### src/rtl/next_hop_select_if.sv
// Bundles the controller handshake, the neighbour-table read port and the result
// outputs of next_hop_select; clock and reset stay outside as plain ports.
interface next_hop_select_if #(
    parameter int WORD_WIDTH = 16,
    parameter int ADDR_WIDTH = 11
);
    logic                  en;
    logic                  start;
    logic [WORD_WIDTH-1:0] MY_NODE_ID;
    logic [ADDR_WIDTH-1:0] base_addr;
    logic [5:0]            neighborCount;
    logic [WORD_WIDTH-1:0] mem_data;
    logic [ADDR_WIDTH-1:0] mem_addr;
    logic                  mem_rd;
    logic [WORD_WIDTH-1:0] destinationID;
    logic [WORD_WIDTH-1:0] bestQ;
    logic                  noValidDest;
    logic                  done;

    modport master (
        output en, start, MY_NODE_ID, base_addr, neighborCount, mem_data,
        input  mem_addr, mem_rd, destinationID, bestQ, noValidDest, done
    );

    modport slave (
        input  en, start, MY_NODE_ID, base_addr, neighborCount, mem_data,
        output mem_addr, mem_rd, destinationID, bestQ, noValidDest, done
    );
endinterface

### src/rtl/next_hop_select.sv
// Scans the neighbour table and selects the neighbour with the highest Q-value.
// Optional macro NEXT_HOP_SKIP_SELF_EN: entries whose ID is this node or 16'hFFFF are skipped.
module next_hop_select #(
    parameter int WORD_WIDTH    = 16,
    parameter int ADDR_WIDTH    = 11,
    parameter int MAX_NEIGHBORS = 32
) (
    input  logic              clock,
    input  logic              rst,
    next_hop_select_if.slave  bus
);
    typedef enum logic [2:0] {
        IDLE  = 3'd0,
        WAIT  = 3'd1,
        RD_ID = 3'd2,
        RD_Q  = 3'd3,
        CMP   = 3'd4
    } state_t;

    localparam logic [5:0]            MAX_N    = 6'(MAX_NEIGHBORS);
    localparam logic [WORD_WIDTH-1:0] ALL_ONES = {WORD_WIDTH{1'b1}};
`ifdef NEXT_HOP_SKIP_SELF_EN
    localparam logic                  SKIP_SELF = 1'b1;
`else
    localparam logic                  SKIP_SELF = 1'b0;
`endif

    state_t                state_q, state_d;
    logic [ADDR_WIDTH-1:0] base_q, base_d;
    logic [WORD_WIDTH-1:0] my_id_q, my_id_d;
    logic [5:0]            n_q, n_d;
    logic [5:0]            idx_q, idx_d;
    logic [WORD_WIDTH-1:0] id_q, id_d;
    logic                  have_q, have_d;
    logic [WORD_WIDTH-1:0] cand_id_q, cand_id_d;
    logic [WORD_WIDTH-1:0] cand_val_q, cand_val_d;
    logic [ADDR_WIDTH-1:0] mem_addr_q, mem_addr_d;
    logic                  mem_rd_q, mem_rd_d;
    logic [WORD_WIDTH-1:0] dest_q, dest_d;
    logic [WORD_WIDTH-1:0] best_q, best_d;
    logic                  no_valid_q, no_valid_d;
    logic                  done_q, done_d;
    logic [5:0]            n_eff_s;
    logic                  eligible_s;

    // Next-state and next-output computation for the scan controller.
    always_comb begin
        state_d    = state_q;
        base_d     = base_q;
        my_id_d    = my_id_q;
        n_d        = n_q;
        idx_d      = idx_q;
        id_d       = id_q;
        have_d     = have_q;
        cand_id_d  = cand_id_q;
        cand_val_d = cand_val_q;
        mem_addr_d = mem_addr_q;
        mem_rd_d   = mem_rd_q;
        dest_d     = dest_q;
        best_d     = best_q;
        no_valid_d = no_valid_q;
        done_d     = done_q;

        if (bus.neighborCount > MAX_N) begin
            n_eff_s = MAX_N;
        end else begin
            n_eff_s = bus.neighborCount;
        end
        eligible_s = !SKIP_SELF || ((id_q != my_id_q) && (id_q != ALL_ONES));

        case (state_q)
            IDLE: begin
                if (bus.en) begin
                    done_d     = 1'b0;
                    no_valid_d = 1'b0;
                    dest_d     = {WORD_WIDTH{1'b0}};
                    best_d     = {WORD_WIDTH{1'b0}};
                    state_d    = WAIT;
                end else begin
                    state_d    = IDLE;
                end
            end
            WAIT: begin
                if (bus.start) begin
                    base_d  = bus.base_addr;
                    my_id_d = bus.MY_NODE_ID;
                    n_d     = n_eff_s;
                    if (n_eff_s == 6'd0) begin
                        no_valid_d = 1'b1;
                        dest_d     = ALL_ONES;
                        best_d     = {WORD_WIDTH{1'b0}};
                        done_d     = 1'b1;
                        state_d    = IDLE;
                    end else begin
                        idx_d      = 6'd0;
                        have_d     = 1'b0;
                        cand_id_d  = {WORD_WIDTH{1'b0}};
                        cand_val_d = {WORD_WIDTH{1'b0}};
                        state_d    = RD_ID;
                    end
                end else begin
                    state_d = WAIT;
                end
            end
            RD_ID: begin
                mem_addr_d = base_q + ADDR_WIDTH'({idx_q, 1'b0});
                mem_rd_d   = 1'b1;
                state_d    = RD_Q;
            end
            RD_Q: begin
                id_d       = bus.mem_data;
                mem_addr_d = base_q + ADDR_WIDTH'({idx_q, 1'b1});
                mem_rd_d   = 1'b1;
                state_d    = CMP;
            end
            CMP: begin
                mem_rd_d = 1'b0;
                // Strictly-greater keeps the earliest entry on equal Q-values.
                if (eligible_s && (!have_q || (bus.mem_data > cand_val_q))) begin
                    have_d     = 1'b1;
                    cand_id_d  = id_q;
                    cand_val_d = bus.mem_data;
                end else begin
                    have_d     = have_q;
                end
                idx_d = idx_q + 6'd1;
                if (idx_d == n_q) begin
                    if (have_d) begin
                        dest_d     = cand_id_d;
                        best_d     = cand_val_d;
                        no_valid_d = 1'b0;
                    end else begin
                        dest_d     = ALL_ONES;
                        best_d     = {WORD_WIDTH{1'b0}};
                        no_valid_d = 1'b1;
                    end
                    done_d  = 1'b1;
                    state_d = IDLE;
                end else begin
                    state_d = RD_ID;
                end
            end
            default: begin
                mem_rd_d = 1'b0;
                state_d  = IDLE;
            end
        endcase
    end

    // State and output registers; reset aborts any scan in progress.
    always_ff @(posedge clock or posedge rst) begin
        if (rst) begin
            state_q    <= IDLE;
            base_q     <= {ADDR_WIDTH{1'b0}};
            my_id_q    <= {WORD_WIDTH{1'b0}};
            n_q        <= 6'd0;
            idx_q      <= 6'd0;
            id_q       <= {WORD_WIDTH{1'b0}};
            have_q     <= 1'b0;
            cand_id_q  <= {WORD_WIDTH{1'b0}};
            cand_val_q <= {WORD_WIDTH{1'b0}};
            mem_addr_q <= {ADDR_WIDTH{1'b0}};
            mem_rd_q   <= 1'b0;
            dest_q     <= {WORD_WIDTH{1'b0}};
            best_q     <= {WORD_WIDTH{1'b0}};
            no_valid_q <= 1'b0;
            done_q     <= 1'b0;
        end else begin
            state_q    <= state_d;
            base_q     <= base_d;
            my_id_q    <= my_id_d;
            n_q        <= n_d;
            idx_q      <= idx_d;
            id_q       <= id_d;
            have_q     <= have_d;
            cand_id_q  <= cand_id_d;
            cand_val_q <= cand_val_d;
            mem_addr_q <= mem_addr_d;
            mem_rd_q   <= mem_rd_d;
            dest_q     <= dest_d;
            best_q     <= best_d;
            no_valid_q <= no_valid_d;
            done_q     <= done_d;
        end
    end

    assign bus.mem_addr      = mem_addr_q;
    assign bus.mem_rd        = mem_rd_q;
    assign bus.destinationID = dest_q;
    assign bus.bestQ         = best_q;
    assign bus.noValidDest   = no_valid_q;
    assign bus.done          = done_q;
endmodule

### src/flat_wrapper.sv
// flat-port wrapper written by rule: the top's interface ports become plain ports
module next_hop_select_flat 
#(
    parameter int WORD_WIDTH    = 16,
    parameter int ADDR_WIDTH    = 11,
    parameter int MAX_NEIGHBORS = 32
)
  (clock, rst, bus_en, bus_start, bus_MY_NODE_ID, bus_base_addr, bus_neighborCount, bus_mem_data, bus_mem_addr, bus_mem_rd, bus_destinationID, bus_bestQ, bus_noValidDest, bus_done);
  next_hop_select_if #(.WORD_WIDTH(WORD_WIDTH), .ADDR_WIDTH(ADDR_WIDTH)) bus_i ();
  input  logic clock;
  input  logic rst;
  input wire logic [$bits(bus_i.en)-1:0] bus_en;
  input wire logic [$bits(bus_i.start)-1:0] bus_start;
  input wire logic [$bits(bus_i.MY_NODE_ID)-1:0] bus_MY_NODE_ID;
  input wire logic [$bits(bus_i.base_addr)-1:0] bus_base_addr;
  input wire logic [$bits(bus_i.neighborCount)-1:0] bus_neighborCount;
  input wire logic [$bits(bus_i.mem_data)-1:0] bus_mem_data;
  output wire logic [$bits(bus_i.mem_addr)-1:0] bus_mem_addr;
  output wire logic [$bits(bus_i.mem_rd)-1:0] bus_mem_rd;
  output wire logic [$bits(bus_i.destinationID)-1:0] bus_destinationID;
  output wire logic [$bits(bus_i.bestQ)-1:0] bus_bestQ;
  output wire logic [$bits(bus_i.noValidDest)-1:0] bus_noValidDest;
  output wire logic [$bits(bus_i.done)-1:0] bus_done;
  assign bus_i.en = bus_en;
  assign bus_i.start = bus_start;
  assign bus_i.MY_NODE_ID = bus_MY_NODE_ID;
  assign bus_i.base_addr = bus_base_addr;
  assign bus_i.neighborCount = bus_neighborCount;
  assign bus_i.mem_data = bus_mem_data;
  assign bus_mem_addr = bus_i.mem_addr;
  assign bus_mem_rd = bus_i.mem_rd;
  assign bus_destinationID = bus_i.destinationID;
  assign bus_bestQ = bus_i.bestQ;
  assign bus_noValidDest = bus_i.noValidDest;
  assign bus_done = bus_i.done;
  next_hop_select #(.WORD_WIDTH(WORD_WIDTH), .ADDR_WIDTH(ADDR_WIDTH), .MAX_NEIGHBORS(MAX_NEIGHBORS)) u_core (.clock(clock), .rst(rst), .bus(bus_i));
endmodule
### config.mk
export PLATFORM = asap7
export DESIGN_NAME = next_hop_select_flat
export DESIGN_NICKNAME = d
export VERILOG_FILES = /design/src/rtl/next_hop_select_if.sv /design/src/rtl/next_hop_select.sv /design/src/flat_wrapper.sv
export SDC_FILE = /design/constraint.sdc
export NUM_CORES = 1
export LEC_CHECK = 0
export ABC_AREA = 1
export BUFFER_PORTS_ARGS = -buffer_cell BUFx4_ASAP7_75t_R
export CORE_MARGIN = 2
export CORE_UTILIZATION = 30
export CORNER = BC
export DETAILED_ROUTE_END_ITERATION = 12
export HOLD_SLACK_MARGIN = 6.0
export SLEW_MARGIN = 10
export SYNTH_ARGS = -nofsm -noshare
export SYNTH_HDL_FRONTEND = slang
export SYNTH_SLANG_ARGS = --single-unit
export TNS_END_PERCENT = 30
### constraint.sdc
# times in ps, capacitances in fF
create_clock -name clock -period 300 [get_ports clock]
set_input_delay 15 -clock clock [delete_from_list [all_inputs] [get_ports clock]]
set_output_delay 15 -clock clock [all_outputs]
set_load 0.5 [all_outputs]
==> results of run 1 <==
## final timing paths
kind | from | end | slack, ps
worst min register to register | u_core.bus.done | u_core.bus.done | 40
worst max register to register | u_core.state_q[0] | u_core.bus.mem_addr[10] | 13
worst min-delay path | bus_en | u_core.bus.done | 7
min in group asynchronous | rst | u_core.cand_val_q[11] | 16
max in group asynchronous | rst | u_core.bus.mem_addr[7] | 205
worst max-delay path | u_core.state_q[0] | u_core.bus.mem_addr[10] | 13
## cell families after synthesis
| group | after synthesis | synth area share |
|---|---|---|
| xor+xnor | 33 | 0.0510 |
| other cells | 1 | 0.000418 |
| flops | 121 | 0.438 |
| fa+ha+maj | 7 | 0.0102 |
| compound gates | 246 | 0.265 |
| simple gates | 145 | 0.151 |
| buf+inv | 156 | 0.0842 |
## cell type report
cell class              count  area share
clock inverters             6     0.00325
repair buffers            225       0.144
clock buffers              25      0.0344
well taps                 136      0.0295
inverters                 112      0.0370
flip-flops and latches    121       0.341
tie cells                 121      0.0393
multi-input cells         431       0.372
## what timing repair did
action	in CTS	in global routing
hold buffers	120	1
setup buffers	0	0
endpoints found under the hold margin	129	1
## where the power goes
group / internal, mW / switching [mW]
clock: 0.429 / 0.256
combinational: 0.921 / 1.12
sequential: 0.992 / 0.233
total: 2.34 / 1.61
## state kept, by name, summed over array words and instances (netlist names), 3 cells and up
name and count:
u_core.base_q 11, u_core.bus.mem_addr 11, u_core.n_q 6, u_core.id_q 16, u_core.cand_id_q 16, u_core.state_q 3, u_core.bus.bestQ 16, u_core.bus.destinationID 16
u_core.cand_val_q 16, u_core.idx_q 6
## through the flow
stage	total power [mW]	worst slack, ps	instances	utilization	cell area [µm²]
global route	4.12	0.822	1177	0.393	135
CTS	3.98	13.1	1176	0.393	134
floorplan	2.80	1.58	829	-	110
global placement	3.15	18.5	1025	0.353	121
detailed placement	3.17	15.7	1025	0.353	121
finish	3.95	12.6	1177	0.393	135
## worst min-delay path, delay by kind of cell
kind	cells	cell delay, ps
buf+inv	3	32
compound gates	1	7
simple gates	1	25
## cells in the final DEF, fill, tap and decap left out, types with 11 or more instances in the layout
master / netlist / routed
BUFx2: 31 / 123
DFFASRHQNx1: 121 / 121
TIEHIx1: 1 / 121
INVx1: 110 / 109
AOI21x1: 108 / 108
BUFx4: 1 / 83
OAI21x1: 76 / 76
NOR2x1: 50 / 50
AO21x1: 40 / 40
NOR3x1: 35 / 35
NAND2x1: 29 / 29
XOR2x2: 22 / 22
BUFx3: 6 / 18
BUFx10: 0 / 16
AND3x1: 13 / 12
AO22x1: 11 / 11
## layer usage
metal,share of wire,wire (µm)
M4,0.062,145
M3,0.49,1150
M5,0.031,72
M6,0,0
M7,0,0
M2,0.41,964
==> flow_summary.ini, run 1 <==
[synthesis]
yosys_most_used_dff = DFFASRHQNx1
synth_top_area_share = 0.438
yosysSeqAreaShare = 0.438
synthTopCellsByArea = DFFASRHQNx1 (44%), AOI21x1 (12%), OAI21x1 (8.5%), NOR3x1 (5.4%), INVx1 (4.6%)
ys_warn_count = 1
avgSynthCellArea_um2 = 0.148
yosys.area.top_type = DFFASRHQNx1
synth_common_cells = DFFASRHQNx1 (121), INVx1 (110), AOI21x1 (108)
syn_inst = 709
yosysUniqueCellTypes = 35
synthArstFlopShare = 1.00
yosysMostFrequentCell = DFFASRHQNx1
netlist_area_um2 = 105
synth-seq-cells = 121

[floorplanning]
die_w_um = 22.7
core.rowCount = 68
die-height_um = 22.7
initial_core_util = 0.306
core_um2 = 342
dieArea_um2 = 515
num_io_pins = 99

[global_routing]
grt_use_m4 = 0.0173
grt_pass1_vias = 6915
grt_max_degree = 64
track_usage = 0.0570
grt_pass1_wl_um = 3730
busiest_layer = M2
grt.overflow.total = 0
use_m3 = 0.113
grtUsagem2 = 0.131

[critical_path]
critical_path.top_delay_family = simple AND/OR/NAND/NOR gates
worst_path_largest_cell_delay_ps = 49
cpMaxStageDelayCell = DFFASRHQNx1
end_kind = flop
arrival_ps = 335
crit_fanout = 4
cp.required_ps = 348
cp.depth = 14
r2r_cells = 14
crit_chain = INVx1 -> AND3x1 -> AND3x1 -> AO21x1 -> AOI21x1 -> INVx1 -> NAND2x1 -> AOI22x1 -> FAx1 -> NOR2x1 -> AND2x2 -> NAND2x1 -> XOR2x2 -> AO21x1
cp.buffers_inverters = 2
path_class = reg -> reg
cp-start-kind = flop

[clock_tree]
cts_tree = built
htreeDepth = 4
cts_buffers = 17
cts_resized = 0
clockBufferDepth = 2
cts_root_buf = BUFx4
cts_sinks = 121
clkTransAtPathRegs_ps = 10
insertion_delay_ps = 63

[drt]
first_pass_iters = 4
drtIter0Drc = 150
antenna_left = 0
vias = 7359
drcViolationCount = 0
viasPerCell = 6.25
wl_per_cell_um = 1.98
wl_um = 2330

[power_and_ir_drop]
power_leakage_nw = 61.2
powerDensity_nw_per_um2 = 29400
vdd_drop_max_uv = 10000

[finish]
num_antenna_cells = 0
multi_input_area_um2 = 50.0
drive_gt1_frac = 0.301
fin_nets = 1084
synthToLayoutAreaGrowth_pct = 28.4
fillers = 1746
regArea_um2 = 45.9

[timing]
period_share = 0.958
slew_headroom = 0.465
rsz0062_at_grt = no
drv_slew = 0
fin_skew_ps = 4.96
tightestPinTransition_ps = 171
max_freq_mhz = 3480
whs_ps = 6.86
finalSetupViolCount = 0
final.min_clock_period_ps = 287
finalHoldViolCount = 0
tns_ps = 0

[placement]
gp_congestion = 0.534
io_buffers = 82
dp_hpwl_um = 1640

[run]
maxCapViolations = 0

[min_path]
hold_depth = 5
hold_class = in -> reg

[outcome]
status = complete, no violations
Power figures use the tool's default switching activity.
==> run 2, diff against run 1 <==
Settings changed: BUFFER_PORTS_ARGS -buffer_cell BUFx4_ASAP7_75t_R to default, DONT_BUFFER_PORTS from default to 1.
==> run 2 against run 1 <==
Total power is 3.8% lower. Worst setup slack better by 2.1 ps. Register-to-register slack better by 2 ps. Die area stayed put. Count of clock-buffer cells in the layout is 1 lower. Sequential share of layout area is 1.2 points higher. Clock power is 3.1% higher. Wire length is 4.0% higher. Worst hold slack better by 2.4 ps. Final area is 3.3% lower. Critical endpoint unchanged. Maximum frequency is 0.74% higher.
==> flow_summary.ini, run 2 (synthesis results as in run 1) <==
[run]
maxCapViolations = 0

[power_and_ir_drop]
vdd_drop_max_uv = 6920
power_leakage_nw = 57.7
powerDensity_nw_per_um2 = 29300

[critical_path]
cp.buffers_inverters = 2
crit_chain = INVx1 -> AND3x1 -> AND3x1 -> AO21x1 -> AOI21x1 -> INVx1 -> NAND2x1 -> AOI22x1 -> FAx1 -> NOR2x1 -> AND2x2 -> NAND2x1 -> XOR2x2 -> AO21x1
startpoint = u_core.state_q[0]
cpMaxStageDelayCell = DFFASRHQNx1
regToRegStartpoint = u_core.state_q[0]
critical_path.top_delay_family = simple AND/OR/NAND/NOR gates
cp.depth = 14
end_kind = flop
cp.required_ps = 348
crit_fanout = 4
worst_path_largest_cell_delay_ps = 48
cp-start-kind = flop
path_class = reg -> reg
r2r_end = u_core.bus.mem_addr[10]
endpoint = u_core.bus.mem_addr[10]
r2r_cells = 14
ff2ff_setup_slack_ps = 15
arrival_ps = 333

[floorplanning]
num_io_pins = 99
die_w_um = 22.7
core.rowCount = 68
dieArea_um2 = 515
die-height_um = 22.7
initial_core_util = 0.306
core_um2 = 342

[drt]
wl_m3_um = 1170
vias = 7376
wl_per_cell_um = 2.12
wl_um = 2420
viasPerCell = 6.44
wl_m4_um = 196
drt-m2-wl_um = 974
first_pass_iters = 4
antenna_left = 0
drtIter0Drc = 106
top_layer_used = M5
drcViolationCount = 0

[global_routing]
grt.overflow.total = 0
grt_pass1_wl_um = 3720
grt_pass1_vias = 6723
grt_max_degree = 59
track_usage = 0.0580

[min_path]
hold_depth = 5
hold_class = in -> reg
hp-start = bus_mem_data[8]

[placement]
dp.cells = 946
dp_hpwl_um = 1620
io_buffers = 0
gp_congestion = 0.558

[clock_tree]
clkTransAtPathRegs_ps = 11
postCtsSetupBuffers = 0
cts_sinks = 121
insertion_delay_ps = 63
cts_resized = 0
cts_buffers = 17
htreeDepth = 4
cts_tree = built
cts_root_buf = BUFx4
clockBufferDepth = 2
cts_hold_buffers = 167

[timing]
fin_skew_ps = 4.80
final.min_clock_period_ps = 285
slew_headroom = 0.363
period_share = 0.951
finalHoldViolCount = 0
tns_ps = 0
tightestPinTransition_ps = 204
finalSetupViolCount = 0
max_freq_mhz = 3510
drv_slew = 0
rsz0062_at_grt = no

[finish]
fin_nets = 1051
synthToLayoutAreaGrowth_pct = 24.1
finalNonFillerCells = 1145
fillers = 1660
drive_gt1_frac = 0.278
final_cell_mix = BUFx2 (169), DFFASRHQNx1 (121), TIEHIx1 (121)
num_antenna_cells = 0
final_common_cell = BUFx2

[outcome]
status = complete, no violations
run 2: changes by cell type in the layout (fill, tap and decap cells not counted), sizes merged:
cell	change
BUF	-34
INV	+2
run 2: per-layer routing:
layer	vias up	GRT usage
M1	2750	-
M2	4194	0.133
M3	357	0.114
M4	75	0.0187
M5	0	0.0175
M6	0	0
M7	-	0
run 2: worst min path at each step:
stage	endpoint	slack [ps]
6_report	u_core.id_q[8]	9
4_1_cts	u_core.n_q[5]	6
3_3_place_gp	u_core.n_q[2]	17
3_5_place_dp	u_core.n_q[3]	17
2_1_floorplan	u_core.n_q[0]	17
5_1_grt	u_core.id_q[8]	6
run 2: power breakdown:
part,switching [mW],internal [mW],leakage (nW)
sequential,0.231,0.992,13.5
clock,0.271,0.435,4.79
combinational,1.11,0.769,39.5
total,1.61,2.20,57.7
run 2: tightest hold or removal path: cells and delay by family:
| kind | cells | cell delay (ps) |
|---|---|---|
| buf+inv | 4 | 51 |
| compound gates | 1 | 15 |
run 2: metrics by stage:
stage | instance area [µm²] | hold WS, ps | setup slack [ps] | util | power [mW]
finish | 130 | 9.30 | 14.7 | 0.380 | 3.81
global route | 130 | 6.34 | 4.89 | 0.380 | 3.96
CTS | 130 | 6.14 | 15.6 | 0.380 | 3.83
detailed placement | 113 | 17.4 | 17.3 | 0.329 | 2.96
global placement | 113 | 17.2 | 19.2 | 0.329 | 2.94
floorplan | 110 | 16.9 | 1.58 | - | 2.80
run 2: final cells by class:
cell class	count	area, µm²	share of cell area
multi-input cells	431	50.0	0.385
clock inverters	8	0.685	0.00527
flip-flops and latches	121	45.9	0.353
repair buffers	192	14.7	0.113
tie cells	121	5.29	0.0407
clock buffers	24	4.56	0.0351
well taps	136	3.97	0.0305
inverters	112	4.97	0.0382
==> run 3, diff against run 2 <==
Settings changed: RECOVER_POWER from default to 100.
Clock period 300 ps to 290 ps, I/O delays scaled along.
==> run 3 against run 2 <==
Wire length down 0.70%. Global-route usage about the same. Combinational power up 4%. Final cell count up 0.52%. Maximum frequency up 3.0%. Critical path type unchanged. Highest routed layer unchanged.
==> flow_summary.ini, run 3 (synthesis results as in run 1) <==
[outcome]
status = complete, no violations

[clock_tree]
cts_buffers = 17
cts_sinks = 121
cts_resized = 0
cts_tree = built
clkTransAtPathRegs_ps = 11
htreeDepth = 4
insertion_delay_ps = 62
cts_hold_buffers = 173
cts_root_buf = BUFx4
postCtsSetupBuffers = 0
clockBufferDepth = 2

[global_routing]
grt.overflow.total = 0
grt_use_m4 = 0.0196
busiest_layer = M2
track_usage = 0.0578
use_m3 = 0.109
grt_pass1_wl_um = 3720
grt_pass1_vias = 6701
grtUsagem2 = 0.136
grt_max_degree = 57

[finish]
drive_gt1_frac = 0.283
fin_nets = 1058
num_antenna_cells = 0
final_common_cell = BUFx2
final_cell_mix = BUFx2 (183), DFFASRHQNx1 (121), TIEHIx1 (121)
synthToLayoutAreaGrowth_pct = 24.5

[placement]
io_buffers = 0
dp_hpwl_um = 1610
gp_congestion = 0.552

[critical_path]
crit_chain = NOR2x2 -> NAND3x2 -> NOR2x2 -> XOR2x2 -> XOR2x2 -> NAND2x1 -> AOI21x1 -> AND2x2 -> BUFx6f -> AOI21x1
arrival_ps = 323
cp.buffers_inverters = 1
cp-start-kind = flop
crit_fanout = 7
critical_path.top_delay_family = simple AND/OR/NAND/NOR gates
cpMaxStageDelayCell = DFFASRHQNx1
end_kind = flop
cp.required_ps = 336
worst_path_largest_cell_delay_ps = 60
path_class = reg -> reg

[drt]
wl_um = 2410
viasPerCell = 6.34
first_pass_iters = 4
wl_per_cell_um = 2.09
drcViolationCount = 0
antenna_left = 0
vias = 7302
drtIter0Drc = 170

[timing]
max_freq_mhz = 3610
tns_ps = 0
finalSetupViolCount = 0
period_share = 0.955
final.min_clock_period_ps = 277
finalHoldViolCount = 0
tightestPinTransition_ps = 221
rsz0062_at_grt = no
fin_skew_ps = 3.90
slew_headroom = 0.310
whs_ps = 11.0
drv_slew = 0

[floorplanning]
core_um2 = 342
num_io_pins = 99
dieArea_um2 = 515
core.rowCount = 68
die_w_um = 22.7
die-height_um = 22.7
initial_core_util = 0.306

[power_and_ir_drop]
powerDensity_nw_per_um2 = 30300
vdd_drop_max_uv = 6830
total_power_mw = 3.95
power_leakage_nw = 57.8

[min_path]
hold_class = in -> reg

[run]
maxCapViolations = 0
==> run 3: worst paths after layout <==
check | slack [ps] | depth (start not counted) | end | startpoint
worst min-delay path | 11 | 6 | u_core.base_q[0] | bus_base_addr[0]
worst max register to register | 13 | 10 | u_core.bus.destinationID[3] | u_core.idx_q[1]
worst min register to register | 41 | 1 | u_core.cand_id_q[3] | u_core.cand_id_q[3]
worst max-delay path | 13 | 10 | u_core.bus.destinationID[3] | u_core.idx_q[1]
max in group asynchronous | 190 | 6 | u_core.id_q[14] | rst
min in group asynchronous | 19 | 6 | u_core.cand_val_q[11] | rst
==> run 3: per-stage QoR <==
step           instance area [µm²]  utilization  worst slack [ps]  instances
2_1_floorplan                  110            -             -2.93        829
3_3_place_gp                   113        0.330              18.9        947
3_5_place_dp                   113        0.330              18.1        947
4_1_cts                        131        0.382              12.5       1151
5_1_grt                        130        0.381              2.93       1151
6_report                       130        0.381              13.1       1151
==> run 3: layer usage <==
layer,wire length (µm),vias to the layer above
M1,-,2763
M2,984,4126
M3,1140,332
M4,188,81
M5,94,0
M6,0,0
M7,0,-
==> run 3: worst register-to-register path, stage delays in order (launching register included) <==
cell	delay, ps
DFFASRHQNx1	60
NOR2x2	22
NAND3x2	17
NOR2x2	13
XOR2x2	28
XOR2x2	20
NAND2x1	13
AOI21x1	18
AND2x2	34
BUFx6f	26
AOI21x1	10
==> run 3: layout make-up <==
class	count	area [µm²]
sequential	121	45.9
timing repair buffer	199	15.1
clock buffer	26	4.87
multi-input combinational	431	50.0
fill	1633	212
clock inverter	5	0.365
tap	136	3.97
tie	121	5.29
inverter	112	4.94
==> run 3: report_power, final <==
part | switching (mW) | leakage (nW) | total [mW] | internal [mW]
sequential | 0.238 | 13.5 | 1.27 | 1.03
combinational | 1.15 | 39.6 | 1.95 | 0.807
clock | 0.265 | 4.80 | 0.735 | 0.470
